<file path="config.mk">
export PLATFORM = asap7
export DESIGN_NAME = logmel_stream_ctrl
export DESIGN_NICKNAME = d
export VERILOG_FILES = /design/src/rtl/logmel_stream_ctrl.sv
export SDC_FILE = /design/constraint.sdc
export NUM_CORES = 1
export LEC_CHECK = 0
export BUFFER_PORTS_ARGS = -buffer_cell BUFx2_ASAP7_75t_R
export CORE_MARGIN = 1
export CORE_UTILIZATION = 55
export CORNER = BC
export CTS_CLUSTER_DIAMETER = 5
export CTS_CLUSTER_SIZE = 25
export DETAILED_ROUTE_END_ITERATION = 10
export PLACE_DENSITY_LB_ADDON = 0.05
export SETUP_SLACK_MARGIN = 50.0
export SLEW_MARGIN = 5
export SYNTH_ARGS = -nofsm -noshare
export SYNTH_HDL_FRONTEND = slang
export SYNTH_SLANG_ARGS = --single-unit
</file>
<file path="constraint.sdc">
# times in ps, capacitances in fF
create_clock -name clk -period 280 [get_ports clk]
set_input_delay 42 -clock clk [delete_from_list [all_inputs] [get_ports clk]]
set_output_delay 42 -clock clk [all_outputs]
set_load 2 [all_outputs]
</file>
<file path="src/rtl/logmel_stream_ctrl.sv">
// logmel_stream_ctrl: steps the log compressor through every mel bin of a
// frame and collects the results into a two-bank frame buffer. Full banks
// are streamed to the CNN over valid/ready. Frames that arrive while no bank
// can take them are dropped and counted.
module logmel_stream_ctrl #(
    parameter int N_MELS    = 40,
    parameter int LOG_OUT_W = 16,
    parameter int OUT_W     = 16,
    parameter int DROP_W    = 8
) (
    input  logic                      clk,
    input  logic                      reset,
    input  logic                      filterbank_done_i,
    output logic [$clog2(N_MELS)-1:0] mel_idx_o,
    output logic                      log_en_o,
    input  logic [LOG_OUT_W-1:0]      log_val_i,
    input  logic                      log_valid_i,
    output logic [OUT_W-1:0]          cnn_data_o,
    output logic                      cnn_valid_o,
    input  logic                      cnn_ready_i,
    output logic                      cnn_last_o,
    output logic                      frame_sent_o,
    output logic                      busy_o,
    output logic                      overrun_o,
    output logic [DROP_W-1:0]         drop_cnt_o
);

    localparam int IW    = $clog2(N_MELS);
    localparam int DEPTH = 2 * N_MELS;
    localparam int AW    = $clog2(DEPTH);
    localparam logic [IW-1:0]     LAST_IDX = IW'(N_MELS - 1);
    localparam logic [DROP_W-1:0] DROP_MAX = '1;

    typedef enum logic [1:0] {ST_IDLE, ST_ISSUE, ST_DRAIN} wr_state_t;

    wr_state_t             r_state, w_state_nxt;
    logic [IW-1:0]         r_mel_idx, r_ret_cnt, r_ld_idx;
    logic                  r_log_en, r_wr_bank, r_rd_bank, r_ld_bank;
    logic [1:0]            r_full, w_full_nxt;
    logic                  r_busy, r_overrun, r_frame_sent;
    logic [DROP_W-1:0]     r_drop_cnt;
    logic [OUT_W-1:0]      r_cnn_data, w_conv;
    logic                  r_cnn_valid, r_cnn_last;
    logic [LOG_OUT_W-1:0]  r_mem [DEPTH];
    logic [LOG_OUT_W-1:0]  w_rd_val;
    logic [AW-1:0]         w_wr_addr, w_rd_addr;
    logic                  w_accept, w_drop, w_ret_ok, w_fill_done;
    logic                  w_xfer, w_last_xfer, w_load;

    // The accept decision looks at the full flag as it stands before the edge,
    // so a bank freed in this very cycle still counts as occupied.
    assign w_accept    = filterbank_done_i && (r_state == ST_IDLE) && !r_full[r_wr_bank];
    assign w_drop      = filterbank_done_i && !w_accept;
    assign w_ret_ok    = log_valid_i && (r_state != ST_IDLE);
    assign w_fill_done = w_ret_ok && (r_state == ST_DRAIN) && (r_ret_cnt == LAST_IDX);

    assign w_xfer      = r_cnn_valid && cnn_ready_i;
    assign w_last_xfer = w_xfer && r_cnn_last;
    assign w_load      = (!r_cnn_valid || w_xfer) && r_full[r_ld_bank];

    assign w_wr_addr = r_wr_bank ? AW'(N_MELS) + AW'(r_ret_cnt) : AW'(r_ret_cnt);
    assign w_rd_addr = r_ld_bank ? AW'(N_MELS) + AW'(r_ld_idx)  : AW'(r_ld_idx);
    assign w_rd_val  = r_mem[w_rd_addr];

    // Narrowing clamps to the signed output range; widening sign-extends.
    generate
        if (OUT_W >= LOG_OUT_W) begin : g_sext
            assign w_conv = OUT_W'($signed(w_rd_val));
        end else begin : g_sat
            logic [LOG_OUT_W-OUT_W:0] w_hi;
            assign w_hi = w_rd_val[LOG_OUT_W-1:OUT_W-1];
            // Saturate when the discarded bits are not a pure sign extension.
            always_comb begin
                if ((&w_hi) || !(|w_hi)) w_conv = w_rd_val[OUT_W-1:0];
                else if (w_rd_val[LOG_OUT_W-1]) w_conv = {1'b1, {(OUT_W-1){1'b0}}};
                else w_conv = {1'b0, {(OUT_W-1){1'b1}}};
            end
        end
    endgenerate

    // Write FSM next state.
    // NOTE: every signal assigned here gets a default first, so no path leaves it unassigned and no latch is inferred.
    always_comb begin
        w_state_nxt = r_state;
        unique case (r_state)
            ST_IDLE:  if (w_accept) w_state_nxt = ST_ISSUE;
            ST_ISSUE: if (r_mel_idx == LAST_IDX) w_state_nxt = ST_DRAIN;
            ST_DRAIN: if (w_fill_done) w_state_nxt = ST_IDLE;
            default:  w_state_nxt = ST_IDLE;
        endcase
    end

    // Next full flags: fill completion and frame-sent always hit opposite banks.
    always_comb begin
        w_full_nxt = r_full;
        if (w_fill_done) w_full_nxt[r_wr_bank] = 1'b1;
        if (w_last_xfer) w_full_nxt[r_rd_bank] = 1'b0;
    end

    // Write FSM state register.
    // NOTE: sequential state uses non-blocking assignments so every flop samples pre-edge values.
    always_ff @(posedge clk or negedge reset) begin
        if (!reset) r_state <= ST_IDLE;
        else        r_state <= w_state_nxt;
    end

    // Issue sequencer: one mel index per cycle, never stalled.
    always_ff @(posedge clk or negedge reset) begin
        if (!reset) begin
            r_log_en  <= 1'b0;
            r_mel_idx <= '0;
        end else begin
            r_log_en <= (w_state_nxt == ST_ISSUE);
            if (w_accept || (r_state == ST_ISSUE && r_mel_idx == LAST_IDX))
                r_mel_idx <= '0;
            else if (r_state == ST_ISSUE)
                r_mel_idx <= r_mel_idx + IW'(1);
        end
    end

    // Return counter, write bank pointer, full flags and busy.
    always_ff @(posedge clk or negedge reset) begin
        if (!reset) begin
            r_ret_cnt <= '0;
            r_wr_bank <= 1'b0;
            r_full    <= 2'b00;
            r_busy    <= 1'b0;
        end else begin
            if (w_accept)      r_ret_cnt <= '0;
            else if (w_ret_ok) r_ret_cnt <= r_ret_cnt + IW'(1);
            if (w_fill_done)   r_wr_bank <= ~r_wr_bank;
            r_full <= w_full_nxt;
            r_busy <= (w_state_nxt != ST_IDLE) || (|w_full_nxt);
        end
    end

    // Frame buffer write port.
    // NOTE: the buffer has no reset; its contents are only read after a fill has written them.
    always_ff @(posedge clk) begin
        if (w_ret_ok) r_mem[w_wr_addr] <= log_val_i;
    end

    // Drop accounting: sticky overrun flag and saturating counter.
    always_ff @(posedge clk or negedge reset) begin
        if (!reset) begin
            r_overrun  <= 1'b0;
            r_drop_cnt <= '0;
        end else if (w_drop) begin
            r_overrun <= 1'b1;
            if (r_drop_cnt != DROP_MAX) r_drop_cnt <= r_drop_cnt + DROP_W'(1);
        end
    end

    // Output stage: the load pointer runs ahead of the read bank so the next
    // frame can follow the last element of the current one without a bubble.
    always_ff @(posedge clk or negedge reset) begin
        if (!reset) begin
            r_cnn_data   <= '0;
            r_cnn_valid  <= 1'b0;
            r_cnn_last   <= 1'b0;
            r_ld_idx     <= '0;
            r_ld_bank    <= 1'b0;
            r_rd_bank    <= 1'b0;
            r_frame_sent <= 1'b0;
        end else begin
            r_frame_sent <= w_last_xfer;
            if (w_last_xfer) r_rd_bank <= ~r_rd_bank;
            if (w_load) begin
                r_cnn_data  <= w_conv;
                r_cnn_valid <= 1'b1;
                r_cnn_last  <= (r_ld_idx == LAST_IDX);
                if (r_ld_idx == LAST_IDX) begin
                    r_ld_idx  <= '0;
                    r_ld_bank <= ~r_ld_bank;
                end else begin
                    r_ld_idx <= r_ld_idx + IW'(1);
                end
            end else if (w_xfer) begin
                r_cnn_valid <= 1'b0;
                r_cnn_last  <= 1'b0;
            end
        end
    end

    assign mel_idx_o    = r_mel_idx;
    assign log_en_o     = r_log_en;
    assign cnn_data_o   = r_cnn_data;
    assign cnn_valid_o  = r_cnn_valid;
    assign cnn_last_o   = r_cnn_last;
    assign frame_sent_o = r_frame_sent;
    assign busy_o       = r_busy;
    assign overrun_o    = r_overrun;
    assign drop_cnt_o   = r_drop_cnt;

endmodule

</file>
==> results of run 1 <==
[stage by stage]
stage	util [%]	setup TNS, ps
2_1_floorplan	-	0
3_3_place_gp	56.30	-85.10
3_5_place_dp	56.30	-108.7
4_1_cts	62.76	-31.14
5_1_grt	64.80	-307.8
6_report	64.80	-322.9
[worst register-to-register path: stages, from the launching register on]
cell and delay (ps):
DFFASRHQNx1 48, BUFx6f 24, AND2x2 25, BUFx10 22, OA211x2 96, OR4x1 31, OA21x2 16, AO221x1 23
AOI221x1 11
[flip-flops by register name, indices dropped and copies added (netlist names)]
register	flops
r_wr_bank	1
r_mem	1280
mel_idx_o	6
cnn_valid_o	1
cnn_data_o	16
frame_sent_o	1
r_ld_idx	6
r_state	2
overrun_o	1
busy_o	1
r_rd_bank	1
drop_cnt_o	8
r_ret_cnt	6
r_full	2
cnn_last_o	1
r_ld_bank	1
[logic make-up (layout without fill, tap and decap cells)]
| group | count (synthesis) | in the layout | synth area share [%] |
|---|---|---|---|
| xor gates and xnor gates | 20 | 20 | 0.3607 |
| AOI/OAI and AO/OA | 2238 | 2239 | 24.61 |
| DFF | 1334 | 1334 | 44.27 |
| other | 1 | 54 | 0.004918 |
| buffers and inverters | 994 | 1335 | 7.351 |
| and+or+nand+nor | 2363 | 2367 | 23.40 |
[repair_timing]
item                       4_1_cts  5_1_grt
hold buffers                    42        0
setup endpoints to repair     1267      872
resized for setup              230      400
cloned                          21       49
hold endpoints to repair       206        0
setup buffers                   39       63
pin swaps                       33       71
[path summary, 6_finish.rpt]
kind | from | end | slack, ps | cells past startpoint
max | r_ld_idx[1] | cnn_data_o[12] | -36 | 8
min | log_val_i[14] | r_mem[72][14] | 12 | 4
max reg2reg | r_ld_idx[1] | cnn_data_o[12] | -36 | 8
min reg2reg | r_mem[71][8] | r_mem[71][8] | 46 | 2
max in group asynchronous | reset | cnn_data_o[15] | 186 | 7
min in group asynchronous | reset | r_rd_bank | 15 | 7
[power groups by stage]
stage               combinational (mW)  clock (mW)  sequential [mW]
floorplan                         4.06           0             10.7
global placement                  4.52           0             10.8
detailed placement                4.55           0             10.8
CTS                               4.76        11.5             10.7
global route                      5.24        11.8             10.8
finish                            5.05        11.5             10.7
[synthesized netlist by cell type (3+ instances only)]
cell,instances
OR2x2,69
AO21x1,1605
AO33x2,6
OR5x1,6
AO22x1,71
AND2x2,382
OR3x1,146
AO32x1,3
OA31x2,4
AND4x1,22
OR4x1,44
OA211x2,353
AOI21x1,21
NAND2x1,336
OAI21x1,46
DFFASRHQNx1,54
XNOR2x2,17
BUFx3,58
NOR2x1,1256
OA33x2,5
XOR2x2,3
BUFx2,576
BUFx6f,12
DFFHQNx1,1280
AOI211x1,21
OA21x2,47
AO221x1,13
AO222x2,20
INVx1,332
BUFx4f,12
AOI22x1,18
AND3x1,98
[cell type report]
| type | instances | area share, % |
|---|---|---|
| Multi-Input combinational cell | 4626 | 42.99 |
| Sequential cell | 1334 | 37.85 |
| Timing Repair Buffer | 680 | 8.513 |
| Clock buffer | 258 | 7.226 |
| Inverter | 334 | 1.421 |
| Tap cell | 371 | 1.040 |
| Clock inverter | 63 | 0.7344 |
| Tie cell | 54 | 0.2271 |
[layer usage]
metal	routed length [um]	global-route usage (%)
M2	9039	36.65
M3	11390	29.74
M4	3038	4.134
M6	0	0
M5	541	2.611
M7	0	0
==> results by group, run 1 <==
Run status
  – Status: finished, violations left
  – Failing checks: setup timing

Floorplanning
  – Ports: 57
  – Height of the die: 42.21 um
  – CORE AREA: around 0.0016 mm2
  – Chip Width: 42.21 um
  – Std-Cell Rows: ~150
  – Die area: ~0.0018 mm2
  – Initial Util: between 50% and 60%

Pwr
  – Peak VDD IR: ~12 mV
  – Sw frac: around a quarter
  – PwrDens: around 26000 mW/mm2
  – Total Power: roughly 27 mW
  – Internal power consumption: 20.32 mW
  – Net switching power: 6.952 mW
  – Sequential share of power: between 30% and 40%
  – Comb pwr share: a little under a fifth
  – Clock power share: 42.2%
  – Leakage: approximately 740 nW

Clock network
  – CTS root buf: BUFx8
  – Clk slew on worst S/H paths: 9 ps
  – CTS Sinks: 1334
  – CTS max path bufs: 3
  – H-tree Lvls: 4
  – CTS buffer count: 174
  – TritonCTS clock tree: done
  – Clock latency on the worst-skew pair: a little under 100 ps

Synthesis
  – Yosys top cell area share: about two fifths
  – Yosys cell types: between 40 and 50
  – Async SR Flop Fraction: slightly above 4%
  – Synth top area cells: DFFHQNx1 (42%), AO21x1 (16%), NOR2x1 (12%)
  – Synth Register Bits: about 1300
  – Area leader, netlist: DFFHQNx1
  – Syn Area/Cell: ~0.13 um2
  – Warnings, synthesis: 1
  – Post-Syn Area: ~900 um2
  – Cells after synthesis: ~7000
  – Seq/Total Area, Yosys: 44.27%
  – Top_reg_cell synth: DFFHQNx1

Critical path
  – CP Max Fanout: 45
  – Slowest stage delay, CP: 57 ps
  – WP data required: about 350 ps
  – Slowest CP cell: OA211x2
  – CP cell instances: BUFx6f, AND2x2, BUFx10, OA211x2, OR4x1, OA21x2, AO221x1, AOI221x1
  – CP Data Arrival Time: between 300 and 400 ps
  – Crit path launch type: register
  – Kind of critical path: register to register
  – CP delay by family, top: compound AO/OA/AOI/OAI gates
  – Crit. End Element: register
  – Worst Path Buf+Inv: 2

Routing
  – Avg Vias per Cell: around 8.3
  – WL/cell: 3.110 um
  – Via Count: about 64000
  – 1st-iter DRT viols: about 1600
  – Post-route ant nets: 0
  – DRT Pass-1 Iters: 4
  – Final WL: about 24000 um
  – DRC: 0

Global routing
  – First-pass GRT wire length: around 33000 um
  – Vias in the first global route: between 50000 and 60000
  – All-Layer GR Usage: 14.96%
  – Largest net degree at the start of global routing: 46
  – Overflow after GRT: 0

Finish
  – Filler Cell Count: 8168
  – Most frequent cells in the layout: AO21x1 (1601), DFFHQNx1 (1280), NOR2x1 (1117), OA211x2 (353), INVx1 (326)
  – Sequential Area: a little under 400 um2
  – Share of cells above drive strength 1: around 29%
  – Final non-filler cell area: 0.001040 mm2
  – Layout area overhead: 16.97%
  – Post-Layout Cell Count: between 7000 and 8000
  – Leading cell type in the layout, fill and taps excluded: AO21x1
  – Multi-input logic area: roughly 450 um2
  – Final nets: between 7000 and 8000
  – ANT cells: 0

Placement
  – Post-DP HPWL: ~15000 um
  – I/O Buffers: between 50 and 60
  – Placed Cells: approximately 7000
  – Place WS: -20.02 ps
  – Area after detailed placement: approximately 900 um2
  – RePlAce Congestion: slightly below 0.6

STA
  – Worst-Margin Slew: 206.5 ps
  – RSZ-0062 raised after global routing: yes
  – Skew final: ~15 ps
  – WHS: 12.48 ps
  – Crit path setup slack, layout: -36.07 ps
  – Pins Over Slew Limit: 0
  – Slew margin rel.: 35.48%
  – Final-report hold violation count: 0
  – Count of final setup violators: 16
  – F_max: 3.164 GHz
  – Tcrit/Tclk final: 112.9%
  – Tmin final: between 300 and 400 ps

Hold path
  – Min-delay worst type: input pin to register

Run
  – Max Cap Violations: 0
Note: power is estimated with default switching activity, not from simulation.
==> inputs of run 2 (changes only) <==
ABC_AREA = 1   (was unset)
CORE_MARGIN = 3   (was 1)
clock period = 400 ps   (was 280 ps; I/O delays follow)
==> run 2 against run 1 <==
Effect of this change:
- the run now ends clean
- global-route usage decreased by 2.9 points
- synthesized cell count about the same
- register-to-register slack improved by 89 ps
- wire length decreased by 5.4%
- clock power decreased by 32%
- cell count is 5.4% lower
- largest power group is now combinational logic
==> results by group, run 2 <==
Critical path
  – Crit. End Element: register
  – CP Data Arrival Time: around 430 ps
  – Crit path launch type: register
  – WP data required: between 400 and 500 ps
  – Kind of critical path: register to register
  – CP Max Fanout: 38

Hold path
  – Min-delay worst type: input pin to asynchronous set/reset pin

Floorplanning
  – CORE AREA: 0.001651 mm2
  – Die area: 0.002191 mm2
  – Std-Cell Rows: 150
  – Initial Util: a little under three fifths
  – Ports: 57
  – Height of the die: 46.81 um
  – Chip Width: 46.81 um

Synthesis
  – Warnings, synthesis: 1
  – Most common cell in the netlist: AO21x1
  – Commonest cells post-synth: AO21x1 (1346), DFFHQNx1 (1280), NOR2x1 (1257)
  – Yosys top cell area share: roughly 41%
  – Syn Area/Cell: 0.1319 um2
  – Yosys cell types: between 40 and 50
  – Synth top area cells: DFFHQNx1 (41%), AO21x1 (13%), NOR2x1 (12%)
  – Async SR Flop Fraction: just over 4%
  – Cells after synthesis: between 6000 and 7000
  – Post-Syn Area: around 920 um2
  – Synth Register Bits: ~1300
  – Seq/Total Area, Yosys: 42.98%
  – Area leader, netlist: DFFHQNx1
  – Top_reg_cell synth: DFFHQNx1

Routing
  – DRT Pass-1 Iters: 5
  – M2 wire length: slightly above 9000 um
  – Top Metal Used: M6
  – Via Count: approximately 61000
  – 1st-iter DRT viols: 1089
  – Final WL: 22700 um
  – WL/cell: just over 3 um
  – M4 Routed Length: 2527 um
  – M3 routed WL: 10570 um
  – DRC: 0
  – Avg Vias per Cell: around 8.4
  – Post-route ant nets: 0

STA
  – Count of final setup violators: 0
  – Final-report hold violation count: 0
  – Setup TNS: 0 ps
  – WHS: around 5.9 ps
  – Skew final: ~12 ps
  – Tcrit/Tclk final: between 80 and 90%
  – Worst-Margin Slew: ~260 ps
  – Tmin final: 347.5 ps
  – Crit path setup slack, layout: roughly 53 ps
  – RSZ-0062 raised after global routing: no
  – Pins Over Slew Limit: 0
  – F_max: between 2 and 3 GHz
  – Slew margin rel.: 19.09%

Clock network
  – CTS Sinks: about 1300
  – CTS max path bufs: 3
  – TritonCTS clock tree: done
  – Clk slew on worst S/H paths: about 9.2 ps
  – CTS root buf: BUFx8
  – CTS buffer count: 170
  – H-tree Lvls: 4
  – # resized after CTS: 0
  – Clock latency on the worst-skew pair: between 90 and 100 ps

Finish
  – Share of cells above drive strength 1: between 15 and 20%
  – Register bank with the most flops: r_mem
  – Layout area overhead: 7.361%
  – Most frequent cells in the layout: AO21x1 (1346), DFFHQNx1 (1280), NOR2x1 (1256), NAND2x1 (455), OAI21x1 (439)
  – Largest register FFs: about 1300
  – Leading cell type in the layout, fill and taps excluded: AO21x1
  – Filler Cell Count: ~8500
  – Post-Layout Cell Count: approximately 7300
  – ANT cells: 0
  – Final nets: approximately 6800

Global routing
  – Overflow after GRT: 0
  – Largest net degree at the start of global routing: between 70 and 80
  – All-Layer GR Usage: between 10% and 20%
  – Vias in the first global route: between 50000 and 60000
  – First-pass GRT wire length: ~33000 um

Placement
  – Placed Cells: 6972
  – Post-DP HPWL: between 10000 and 15000 um
  – I/O Buffers: 56
  – Place WS: roughly 80 ps
  – RePlAce Congestion: 0.5864

Pwr
  – Internal power consumption: approximately 17 mW
  – Net switching power: a little over 10 mW
  – PwrDens: 27910 mW/mm2
  – Clock power share: 28.5%
  – Peak VDD IR: ~9.8 mV
  – Sequential share of power: 30.5%
  – Leakage: roughly 600 nW
  – Comb pwr share: 40.9%
  – Sw frac: 37.07%

Run status
  – Status: finished clean

Run
  – Max Cap Violations: 0
==> run 2: worst paths after layout <==
path	slack (ps)	cells after the start	startpoint	endpoint
worst max-delay path	53	10	r_ld_idx[1]	cnn_data_o[3]
worst min-delay path	6	2	reset	mel_idx_o[4]
worst max register to register	53	10	r_ld_idx[1]	cnn_data_o[3]
worst min register to register	39	1	overrun_o	overrun_o
max in group asynchronous	316	2	reset	cnn_data_o[14]
min in group clk	13	4	log_valid_i	r_ret_cnt[0]
==> run 2: power groups by stage <==
stage | clock [mW] | sequential, mW | combinational, mW
floorplan | 0 | 8.42 | 9.47
global placement | 0 | 8.52 | 11.1
detailed placement | 0 | 8.52 | 11.1
CTS | 7.86 | 8.39 | 11.1
global route | 8.05 | 8.44 | 11.7
finish | 7.83 | 8.38 | 11.2
==> run 2: metrics by stage <==
step                power [mW]  cell area [um2]  utilization, %
global placement         19.59            901.9           54.62
detailed placement       19.61            901.9           54.62
CTS                      27.37            983.5           59.56
global route             28.15            983.5           59.56
floorplan                17.89            918.4               -
finish                   27.45            983.5           59.56
==> run 2: kinds of logic (layout without fill, tap and decap cells) <==
group,after synthesis,in the layout,synth area share [%]
AO/OA/AOI/OAI,2720,2720,30.55
AND/OR/NAND/NOR,1948,1948,19.20
flip-flops,1334,1334,42.98
buffers and inverters,928,855,7.014
XOR/XNOR,14,14,0.2451
other,1,54,0.004775
==> run 2: layout make-up <==
class                   count  area, um2  share of cell area (%)
well taps                 376      10.96                   1.115
clock buffers             247      71.85                   7.306
multi-input cells        4682      458.1                   46.58
repair buffers            247      24.14                   2.455
clock inverters            68      8.733                  0.8880
tie cells                  54      2.362                  0.2402
inverters                 293      13.56                   1.379
flip-flops and latches   1334      393.7                   40.03
==> run 2: worst max-delay path, stage by stage, from the launching register on <==
cell	delay, ps
DFFASRHQNx1	62
INVx6	26
NAND2x2	31
BUFx6f	29
OAI22x1	28
OAI21x1	10
NAND2x1	17
AOI21x1	13
NOR2x1	30
OAI21x1	11
NAND2x1	10
==> run 2: per-layer routing <==
layer  track usage (%)  vias to the layer above
M7                   0                        -
M6                   0                        0
M5               1.861                        3
M4               3.539                      321
M3               23.41                     3464
M2               29.61                    34785
M1                   -                    22699
==> run 2: repair_timing <==
item,in CTS,in global routing
endpoints found under the hold margin,93,0
hold buffers,14,0
setup buffers,0,0
